[src/rtl/mem_arbiter_pkg.sv]
// Shared types for the instruction/data memory arbiter.
package mem_arbiter_pkg;

    typedef enum logic [1:0] {
        IDLE    = 2'd0,
        IF_BUSY = 2'd1,
        DM_BUSY = 2'd2
    } state_e;

    typedef enum logic [1:0] {
        GNT_NONE = 2'd0,
        GNT_IF   = 2'd1,
        GNT_DM   = 2'd2
    } gnt_e;

    // Bits needed to hold a counter that reaches max_val.
    function automatic int cnt_w(input int max_val);
        return (max_val < 1) ? 1 : $clog2(max_val + 1);
    endfunction

endpackage

[src/rtl/mem_arbiter_if.sv]
// Requester and memory-bus signals of the arbiter. The master view is the
// arbiter itself; the slave view is the CPU stages plus the memory model.
interface mem_arbiter_if #(
    parameter int ADDR_W = 32,
    parameter int DATA_W = 32
);
    localparam int BE_W = DATA_W / 8;

    logic              if_req;
    logic [ADDR_W-1:0] if_addr;
    logic [DATA_W-1:0] if_rdata;
    logic              if_ack;

    logic              dm_req;
    logic              dm_we;
    logic [BE_W-1:0]   dm_be;
    logic [ADDR_W-1:0] dm_addr;
    logic [DATA_W-1:0] dm_wdata;
    logic [DATA_W-1:0] dm_rdata;
    logic              dm_ack;

    logic              mem_req;
    logic              mem_we;
    logic [BE_W-1:0]   mem_be;
    logic [ADDR_W-1:0] mem_addr;
    logic [DATA_W-1:0] mem_wdata;
    logic [DATA_W-1:0] mem_rdata;
    logic              mem_ready;
    logic              bus_err;

    modport master (
        input  if_req, if_addr,
        output if_rdata, if_ack,
        input  dm_req, dm_we, dm_be, dm_addr, dm_wdata,
        output dm_rdata, dm_ack,
        output mem_req, mem_we, mem_be, mem_addr, mem_wdata,
        input  mem_rdata, mem_ready,
        output bus_err
    );

    modport slave (
        output if_req, if_addr,
        input  if_rdata, if_ack,
        output dm_req, dm_we, dm_be, dm_addr, dm_wdata,
        input  dm_rdata, dm_ack,
        input  mem_req, mem_we, mem_be, mem_addr, mem_wdata,
        output mem_rdata, mem_ready,
        input  bus_err
    );

endinterface

[src/rtl/mem_arbiter_grant.sv]
// Combinational grant decision: data port has priority unless the fetch port
// has already been passed over STARVE_MAX times in a row.
module mem_arbiter_grant
    import mem_arbiter_pkg::*;
#(
    parameter int STARVE_MAX = 2,
    parameter int SW         = cnt_w(STARVE_MAX)
) (
    input  logic          if_req,
    input  logic          dm_req,
    input  logic [SW-1:0] starve_cnt,
    output gnt_e          gnt
);

    // Priority select with the starvation override for the fetch port.
    always_comb begin
        gnt = GNT_NONE;
        if (dm_req && !(if_req && (starve_cnt == SW'(STARVE_MAX))))
            gnt = GNT_DM;
        else if (if_req)
            gnt = GNT_IF;
    end

endmodule

[src/rtl/mem_arbiter.sv]
// Shares one variable-latency memory bus between the fetch and data ports.
// One transaction in flight at a time; registered acks, read data and
// timeout abort with bus_err.
module mem_arbiter
    import mem_arbiter_pkg::*;
#(
    parameter int ADDR_W     = 32,
    parameter int DATA_W     = 32,
    parameter int TIMEOUT    = 15,
    parameter int STARVE_MAX = 2
) (
    input  logic          clk,
    input  logic          reset,
    mem_arbiter_if.master bus
);

    localparam int BE_W = DATA_W / 8;
    localparam int TW   = cnt_w(TIMEOUT);
    localparam int SW   = cnt_w(STARVE_MAX);
    localparam logic [TW-1:0] TMO_LAST = TW'(TIMEOUT - 1);

    state_e            state, state_nxt;
    gnt_e              gnt;
    logic              if_m, dm_m;
    logic              busy, done, abort, granted;
    logic [SW-1:0]     starve_cnt;
    logic [TW-1:0]     tmo_cnt;

    logic              lat_req;
    logic              lat_we;
    logic [BE_W-1:0]   lat_be;
    logic [ADDR_W-1:0] lat_addr;
    logic [DATA_W-1:0] lat_wdata;

    // A request acked this cycle is still high but already served.
    assign if_m    = bus.if_req & ~bus.if_ack;
    assign dm_m    = bus.dm_req & ~bus.dm_ack;
    assign busy    = (state != IDLE);
    assign done    = busy & bus.mem_ready;
    // Abort when this idle-bus cycle would bring the count to TIMEOUT.
    assign abort   = busy & ~bus.mem_ready & (tmo_cnt == TMO_LAST);
    assign granted = (state == IDLE) & (gnt != GNT_NONE);

    mem_arbiter_grant #(.STARVE_MAX(STARVE_MAX), .SW(SW)) u_grant (
        .if_req     (if_m),
        .dm_req     (dm_m),
        .starve_cnt (starve_cnt),
        .gnt        (gnt)
    );

    assign bus.mem_req   = lat_req;
    assign bus.mem_we    = lat_we;
    assign bus.mem_be    = lat_be;
    assign bus.mem_addr  = lat_addr;
    assign bus.mem_wdata = lat_wdata;

    // State register.
    always_ff @(posedge clk or negedge reset) begin
        if (!reset) state <= IDLE;
        else        state <= state_nxt;
    end

    // Next state: grant from IDLE, return on completion or abort.
    always_comb begin
        state_nxt = state;
        case (state)
            IDLE: begin
                if (gnt == GNT_IF)      state_nxt = IF_BUSY;
                else if (gnt == GNT_DM) state_nxt = DM_BUSY;
            end
            IF_BUSY, DM_BUSY: begin
                if (done || abort) state_nxt = IDLE;
            end
            default: state_nxt = IDLE;
        endcase
    end

    // Starvation count: DM wins while IF waits; any IF grant or idle IF clears.
    always_ff @(posedge clk or negedge reset) begin
        if (!reset)
            starve_cnt <= '0;
        else if (!if_m || (granted && gnt == GNT_IF))
            starve_cnt <= '0;
        else if (granted && gnt == GNT_DM)
            starve_cnt <= starve_cnt + SW'(1);
    end

    // Timeout count of busy cycles without mem_ready.
    always_ff @(posedge clk or negedge reset) begin
        if (!reset)                    tmo_cnt <= '0;
        else if (granted)              tmo_cnt <= '0;
        else if (busy && !bus.mem_ready) tmo_cnt <= tmo_cnt + TW'(1);
    end

    // Latch the granted request; it drives the bus until completion.
    always_ff @(posedge clk or negedge reset) begin
        if (!reset) begin
            lat_req   <= 1'b0;
            lat_we    <= 1'b0;
            lat_be    <= '0;
            lat_addr  <= '0;
            lat_wdata <= '0;
        end else if (granted) begin
            lat_req <= 1'b1;
            if (gnt == GNT_IF) begin
                lat_we    <= 1'b0;
                lat_be    <= '1;
                lat_addr  <= bus.if_addr;
                lat_wdata <= '0;
            end else begin
                lat_we    <= bus.dm_we;
                lat_be    <= bus.dm_be;
                lat_addr  <= bus.dm_addr;
                lat_wdata <= bus.dm_wdata;
            end
        end else if (done || abort) begin
            lat_req <= 1'b0;
        end
    end

    // Response side: one-cycle acks, read data capture, zero data on abort.
    always_ff @(posedge clk or negedge reset) begin
        if (!reset) begin
            bus.if_ack   <= 1'b0;
            bus.dm_ack   <= 1'b0;
            bus.bus_err  <= 1'b0;
            bus.if_rdata <= '0;
            bus.dm_rdata <= '0;
        end else begin
            bus.if_ack  <= (state == IF_BUSY) & (done | abort);
            bus.dm_ack  <= (state == DM_BUSY) & (done | abort);
            bus.bus_err <= abort;
            if (state == IF_BUSY) begin
                if (done)       bus.if_rdata <= bus.mem_rdata;
                else if (abort) bus.if_rdata <= '0;
            end
            if (state == DM_BUSY) begin
                if (done && !lat_we) bus.dm_rdata <= bus.mem_rdata;
                else if (abort)      bus.dm_rdata <= '0;
            end
        end
    end

endmodule
[src/flat_wrapper.sv]
// flat-port wrapper written by rule: the top's interface ports become plain ports
module mem_arbiter_flat import mem_arbiter_pkg::*;
#(
    parameter int ADDR_W     = 32,
    parameter int DATA_W     = 32,
    parameter int TIMEOUT    = 15,
    parameter int STARVE_MAX = 2
)
  (clk, reset, bus_if_req, bus_if_addr, bus_if_rdata, bus_if_ack, bus_dm_req, bus_dm_we, bus_dm_be, bus_dm_addr, bus_dm_wdata, bus_dm_rdata, bus_dm_ack, bus_mem_req, bus_mem_we, bus_mem_be, bus_mem_addr, bus_mem_wdata, bus_mem_rdata, bus_mem_ready, bus_bus_err);
  mem_arbiter_if #(.ADDR_W(ADDR_W), .DATA_W(DATA_W)) bus_i ();
  input  logic clk;
  input  logic reset;
  input wire logic [$bits(bus_i.if_req)-1:0] bus_if_req;
  input wire logic [$bits(bus_i.if_addr)-1:0] bus_if_addr;
  output wire logic [$bits(bus_i.if_rdata)-1:0] bus_if_rdata;
  output wire logic [$bits(bus_i.if_ack)-1:0] bus_if_ack;
  input wire logic [$bits(bus_i.dm_req)-1:0] bus_dm_req;
  input wire logic [$bits(bus_i.dm_we)-1:0] bus_dm_we;
  input wire logic [$bits(bus_i.dm_be)-1:0] bus_dm_be;
  input wire logic [$bits(bus_i.dm_addr)-1:0] bus_dm_addr;
  input wire logic [$bits(bus_i.dm_wdata)-1:0] bus_dm_wdata;
  output wire logic [$bits(bus_i.dm_rdata)-1:0] bus_dm_rdata;
  output wire logic [$bits(bus_i.dm_ack)-1:0] bus_dm_ack;
  output wire logic [$bits(bus_i.mem_req)-1:0] bus_mem_req;
  output wire logic [$bits(bus_i.mem_we)-1:0] bus_mem_we;
  output wire logic [$bits(bus_i.mem_be)-1:0] bus_mem_be;
  output wire logic [$bits(bus_i.mem_addr)-1:0] bus_mem_addr;
  output wire logic [$bits(bus_i.mem_wdata)-1:0] bus_mem_wdata;
  input wire logic [$bits(bus_i.mem_rdata)-1:0] bus_mem_rdata;
  input wire logic [$bits(bus_i.mem_ready)-1:0] bus_mem_ready;
  output wire logic [$bits(bus_i.bus_err)-1:0] bus_bus_err;
  assign bus_i.if_req = bus_if_req;
  assign bus_i.if_addr = bus_if_addr;
  assign bus_if_rdata = bus_i.if_rdata;
  assign bus_if_ack = bus_i.if_ack;
  assign bus_i.dm_req = bus_dm_req;
  assign bus_i.dm_we = bus_dm_we;
  assign bus_i.dm_be = bus_dm_be;
  assign bus_i.dm_addr = bus_dm_addr;
  assign bus_i.dm_wdata = bus_dm_wdata;
  assign bus_dm_rdata = bus_i.dm_rdata;
  assign bus_dm_ack = bus_i.dm_ack;
  assign bus_mem_req = bus_i.mem_req;
  assign bus_mem_we = bus_i.mem_we;
  assign bus_mem_be = bus_i.mem_be;
  assign bus_mem_addr = bus_i.mem_addr;
  assign bus_mem_wdata = bus_i.mem_wdata;
  assign bus_i.mem_rdata = bus_mem_rdata;
  assign bus_i.mem_ready = bus_mem_ready;
  assign bus_bus_err = bus_i.bus_err;
  mem_arbiter #(.ADDR_W(ADDR_W), .DATA_W(DATA_W), .TIMEOUT(TIMEOUT), .STARVE_MAX(STARVE_MAX)) u_core (.clk(clk), .reset(reset), .bus(bus_i));
endmodule
[config.mk]
export PLATFORM = ihp-sg13g2
export DESIGN_NAME = mem_arbiter_flat
export DESIGN_NICKNAME = d
export VERILOG_FILES = /design/src/rtl/mem_arbiter_pkg.sv /design/src/rtl/mem_arbiter_if.sv /design/src/rtl/mem_arbiter_grant.sv /design/src/rtl/mem_arbiter.sv /design/src/flat_wrapper.sv
export SDC_FILE = /design/constraint.sdc
export NUM_CORES = 1
export LEC_CHECK = 0
export ABC_CLOCK_PERIOD_IN_PS = 1600
export BUFFER_PORTS_ARGS = -buffer_cell sg13g2_buf_2
export CAP_MARGIN = 25
export CORE_UTILIZATION = 50
export CTS_CLUSTER_DIAMETER = 40
export CTS_CLUSTER_SIZE = 6
export DETAILED_ROUTE_END_ITERATION = 6
export PLACE_DENSITY = 0.8
export SETUP_SLACK_MARGIN = 0.5
export SLEW_MARGIN = 20
export SYNTH_ARGS = -nofsm -noshare
export SYNTH_HDL_FRONTEND = slang
export SYNTH_SLANG_ARGS = --single-unit
[constraint.sdc]
create_clock -name clk -period 1.6 [get_ports clk]
set_clock_uncertainty 0.2 [all_clocks]
set_input_delay 0.48 -clock clk [delete_from_list [all_inputs] [get_ports clk]]
set_output_delay 0.48 -clock clk [all_outputs]
set_load 0.01 [all_outputs]
=== Yosys cells after proc, flatten, opt, wreduce, memory -nomap -nowiden ===
Cells that the tools add are included.

* Flip-flop bits (word level): 145
* Bits in latches: 0
* RAM bits: 0
* Bits in read-only memories: 0
* Input port bits: 138
* Output and inout bits: 137
* Logic and storage cells: 78
* Memories kept: 0

* $add $sub $neg: 2
* $mul: 0
* Div/mod/pow operators: 0
* Order comparisons: 0
* Equal/unequal tests: 8
* Shifts and indexed selects: 0
* Mux-type cells: 19
* Bitwise gates (word level): 12
* Reduce and logical (&&, ||, !) cells: 24

{| class="wikitable"
|+ Operators with widths
! kind !! count
|-
| 32-bit two-way mux || 5
|-
| 2-bit nonzero test || 7
|-
| 2-bit two-way mux || 6
|-
| 4-bit two-way mux || 3
|-
| 1-bit AND || 8
|-
| 2-bit == test (second input constant) || 3
|-
| 1-bit logical AND || 6
|-
| 2-bit AND reduction || 3
|-
| 4-bit by 1-bit adder with 4-bit output (second input constant) || 1
|-
| 2-bit by 1-bit == test with 1-bit output (second input constant) || 2
|-
| 4-bit == test (second input constant) || 1
|-
| 1-bit logical NOT || 4
|-
| 1-bit two-way mux || 4
|-
| 2-bit one-hot mux with 2 select lines || 1
|-
| 3-bit inequality test (second input constant) || 1
|-
| 1-bit NOT || 3
|-
| 2-bit by 1-bit adder with 2-bit output (second input constant) || 1
|-
| 2-bit logical NOT || 1
|-
| 1-bit logical OR || 2
|-
| 2-bit by 1-bit inequality test with 1-bit output (second input constant) || 1
|-
| 2-bit OR reduction || 1
|-
| 1-bit OR || 1
|}

=== Depth between registers and ports, before layout ===
* Depth after elaboration: 11
* Depth in mapped cells: 7
* Depth with buffers taken out: 4

=== Cells and area by module ===
Synthesis repeated with hierarchy kept, for this count alone.

* Cells, all modules: 625
* Area total of the unflattened synthesis: 11,492.8 um^2

{| class="wikitable"
|+ By module, submodules not included
! module !! instances !! cells each !! area each (um^2) !! sequential area each (um^2)
|-
| mem_arbiter || 1 || 620 || 11,447.4 || 7,103.4
|-
| mem_arbiter_grant || 1 || 5 || 45.4 || 0.0
|}

=== Worst setup path after synthesis ===
OpenSTA, ideal clock, no wires.

* Path type: input -> register
* From: in bus_dm_req
* To: reg u_core.lat_wdata[0], in the netlist u_core.bus.mem_wdata[0]
* Setup time: 0.126 ns
* Data arrival time: 1.119 ns
* Required time: 1.274 ns
* Slack: 0.154 ns
* Stages on the path: 7
* Path buffers: 3
* Cells stage by stage: nor2b_1 > a21o_1 > buf_4 > nand2b_1 > buf_4 > buf_8 > o21ai_1

* Longest elaborated chain between the ends: 5
* Elaborated cells on any way between the ends: 7
* Those cells by class: 1 x eq/ne; 2 x mux; 2 x bitwise; 2 x reduce/logical

{| class="wikitable"
|+ Ends and longest elaborated chain
! element !! line !! RTL
|-
| from (decl) || flat_wrapper.sv:17 || <nowiki>input wire logic [$bits(bus_i.dm_req)-1:0] bus_dm_req;</nowiki>
|-
| 1-bit AND * || mem_arbiter.sv:37 || <nowiki>assign dm_m = bus.dm_req & ~bus.dm_ack;</nowiki>
|-
| 1-bit logical AND * || mem_arbiter_grant.sv:18 || <nowiki>if (dm_req && !(if_req && (starve_cnt == SW'(STARVE_MAX))))</nowiki>
|-
| 2-bit two-way mux * || mem_arbiter_grant.sv:18 ||
|-
| 2-bit by 1-bit == test with 1-bit output or 2-bit nonzero test (tied branches) || mem_arbiter.sv:105, mem_arbiter.sv:42 ||
|-
| 32-bit two-way mux or 1-bit AND (tied branches) || mem_arbiter.sv:105, mem_arbiter.sv:42 ||
|-
| to (signal assigned) || mem_arbiter.sv:114 || <nowiki>lat_wdata <= bus.dm_wdata;</nowiki>
|-
| to (decl) || mem_arbiter.sv:33 || <nowiki>logic [DATA_W-1:0] lat_wdata;</nowiki>
|}

Mark *: on every way between the ends. The rest lies on a longest branch, timed or not.
A chain may end at the register's enable or synchronous reset.

=== Worst setup path in the final report ===
* From: reg u_core.bus.dm_rdata[9] (netlist name)
* To: out bus_dm_rdata[9]

{| class="wikitable"
|+ RTL lines
! element !! line !! RTL
|-
| to (decl) || flat_wrapper.sv:22 || <nowiki>output wire logic [$bits(bus_i.dm_rdata)-1:0] bus_dm_rdata;</nowiki>
|}

No word-level cell between the ends.

==> impl_metrics.env <==
export IMPL_core_area_um2=22220
export IMPL_netlist_top_cells_count="dfrbpq_1 (145), inv_1 (108), nand2_1 (101)"
export IMPL_power_density_nw_per_um2=1029
export IMPL_wl_um=48670
export IMPL_syn_area_um2=11400
export IMPL_grt_max_degree=17
export IMPL_path_depth=1
export IMPL_wl_metal2_um=24420
export IMPL_viasPerCell=6.485
export IMPL_vias=8100
export IMPL_place_gp_congestion=0.5737
export IMPL_ff_latch_area_um2=7232
export IMPL_cts_buffers_inserted=49
export IMPL_avgSynthCellArea_um2=17.95
export IMPL_rows=39
export IMPL_first_iter_violations=1045
export IMPL_final_cell_area_um2=20680
export IMPL_cts_tree="done"
export IMPL_period_share=0.8659
export IMPL_synthMostInstantiatedCell="dfrbpq_1"
export IMPL_tap_cells=0
export IMPL_grt_pass1_wl_um=52820
export IMPL_fp_dieH_um=186.0
export IMPL_clock_fmax_ghz=0.7218
export IMPL_placed_area_um2=14570
export IMPL_setup_ws_ps=214.6
export IMPL_die_w_um=186.0
export IMPL_hold_depth=3
export IMPL_wl_per_cell_um=38.97
export IMPL_fin_setup_tns_ps=0
export IMPL_crit_path_start_kind="register"
export IMPL_status="finished, violations left"
export IMPL_synth_top_area_share=0.6232
export IMPL_io_buffer_count=274
export IMPL_h_tree_depth=5
export IMPL_grt_usage=0.1360
export IMPL_synthesis_nets=773
export IMPL_hold_path_class="in2reg"
export IMPL_yosysUniqueCellTypes=25
export IMPL_overflow=0
export IMPL_cpMaxStageDelayCell="dfrbpq_1"
export IMPL_violations="max-fanout violations"
export IMPL_vdd_drop_max_mv=14.44
export IMPL_slew_violations=0
export IMPL_worst_ep_required_time_ps=920
export IMPL_clk_pin_slew_ps=30
export IMPL_clockBufferDepth=3
export IMPL_worst_pin_slew_ps=262.3
export IMPL_crit_fanout=2
export IMPL_cp_end_kind="primary output"
export IMPL_drive_gt1_frac=0.4788
export IMPL_design_die_area_um2=34590
export IMPL_hold_viol=0
export IMPL_yosysWarnings=1
export IMPL_maxSlewHeadroom=0.8954
export IMPL_setup_viol=0
export IMPL_p_leak_nw=399.5
export IMPL_r2r_cells=8
export IMPL_wl_metal3_um=17080
export IMPL_numClockSinks=145
export IMPL_finalNetCount=1374
export IMPL_max_cap_viol_count=0
export IMPL_antennaDiodeCount=0
export IMPL_insertion_delay_ps=370
export IMPL_period_needed_ps=1385
export IMPL_metal4_length_um=7020
export IMPL_areaGrowthSynthToFinish_pct=81.41
export IMPL_total_power_mw=21.28
export IMPL_multiInputGateArea_um2=3514
export IMPL_antenna_found_initial=0
export IMPL_fin_util=0.9308
export IMPL_max_stage_delay_ps=210
export IMPL_first_pass_iters=5
export IMPL_synthTopCellsByArea="dfrbpq_1 (62%), nand2_1 (6.4%), o21ai_1 (5.7%), inv_1 (5.2%), a21o_1 (3.7%)"
export IMPL_cts_hold_buf=0
export IMPL_rsz0062_at_grt="yes"
export IMPL_dp_hpwl_um=22070
export IMPL_crit_buf_inv=1
export IMPL_worstPathCellList="buf_2"
export IMPL_worstPathArrival_ps=710
export IMPL_ant_nets=0
export IMPL_drv_fanout=1
export IMPL_seq_area_frac_synth=0.6232
export IMPL_fillCellCount=443
export IMPL_cts_root_buf="buf_8"
export IMPL_synth_top_area_cell="dfrbpq_1"
export IMPL_synthFlopType="dfrbpq_1"
export IMPL_boundaryPins=275
export IMPL_pre_cts_ws_ps=-7.944
export IMPL_drc=0
export IMPL_syn_inst=635
export IMPL_critPathKind="reg2out"
export IMPL_critPathTopFamily="flip-flops"
export IMPL_start_util=0.5131
export IMPL_grt_pass1_vias=6849
export IMPL_ys_seq_elements=145
[cell families (layout without fill, tap and decap cells)]
family / Yosys count / after routing / share of synthesized area
XOR/XNOR: 2 / 2 / 0.002547
AO/OA/AOI/OAI: 178 / 178 / 0.1584
AND/OR/NAND/NOR: 162 / 162 / 0.1154
flip-flops: 145 / 145 / 0.6232
buffers and inverters: 148 / 762 / 0.1004
[tightest hold or removal path, cell delays in order]
cell and delay [ps]:
buf_2 60, inv_1 30, o21ai_1 50
[power by group]
part / total [mW] / switching, mW / internal [mW]
clock network: 4.50 / 1.51 / 2.99
logic: 8.62 / 3.60 / 5.01
registers: 8.16 / 0.853 / 7.31
[layer usage]
layer | GRT usage | share of wire | up-vias
Metal5 | 0 | 0.0031 | -
Metal4 | 0.004520 | 0.14 | 20
Metal3 | 0.1872 | 0.35 | 751
Metal2 | 0.3728 | 0.50 | 3948
Metal1 | - | - | 3381
[area by class of cell]
type / count / share of cell area
Timing Repair Buffer: 589 / 0.3733
Sequential cell: 145 / 0.3497
Multi-Input combinational cell: 342 / 0.1699
Inverter: 109 / 0.03036
Clock inverter: 15 / 0.003948
Clock buffer: 49 / 0.07273
[layout by cell type (no fill, tap or decap), drive strengths merged]
master / Yosys / routed
and2: 36 / 36
nand2b: 7 / 7
nand4: 3 / 3
or2: 1 / 1
xnor2: 2 / 2
buf: 39 / 638
nand2: 101 / 101
nand3: 3 / 3
nor2: 4 / 4
a21oi: 37 / 37
a22oi: 37 / 37
o21ai: 71 / 71
a21o: 33 / 33
dfrbpq: 145 / 145
nor4: 1 / 1
inv: 109 / 124
nand3b: 2 / 2
nor2b: 4 / 4
[state kept, by name, summed over array words and instances (netlist names)]
register	cells
u_core.state	2
u_core.bus.mem_addr	32
u_core.tmo_cnt	4
u_core.bus.if_ack	1
u_core.bus.mem_we	1
u_core.bus.bus_err	1
u_core.bus.mem_be	4
u_core.bus.dm_rdata	32
u_core.bus.mem_req	1
u_core.bus.if_rdata	32
u_core.bus.mem_wdata	32
u_core.bus.dm_ack	1
u_core.starve_cnt	2
[through the flow]
stage	cells	hold slack, ps
2_1_floorplan	635	67.37
3_3_place_gp	964	71.12
3_5_place_dp	964	76.09
4_1_cts	1189	55.86
5_1_grt	1249	54.97
6_report	1249	81.56
[path summary, 6_finish.rpt]
path | startpoint | endpoint | slack (ps)
max | u_core.bus.dm_rdata[9] | bus_dm_rdata[9] | 210
min | bus_dm_wdata[16] | u_core.bus.mem_wdata[16] | 80
max reg2reg | u_core.state[0] | u_core.bus.dm_rdata[8] | 220
min reg2reg | u_core.state[1] | u_core.state[0] | 90
max in group asynchronous | reset | u_core.bus.mem_addr[23] | 540
min in group asynchronous | reset | u_core.bus.mem_wdata[7] | 240
[what timing repair did]
action                                  CTS  global route
endpoints found under the setup margin  278           280
pin swaps                                42            66
gates resized for setup                 176           173
setup buffers                           161            60
Power figures use the tool's default switching activity.
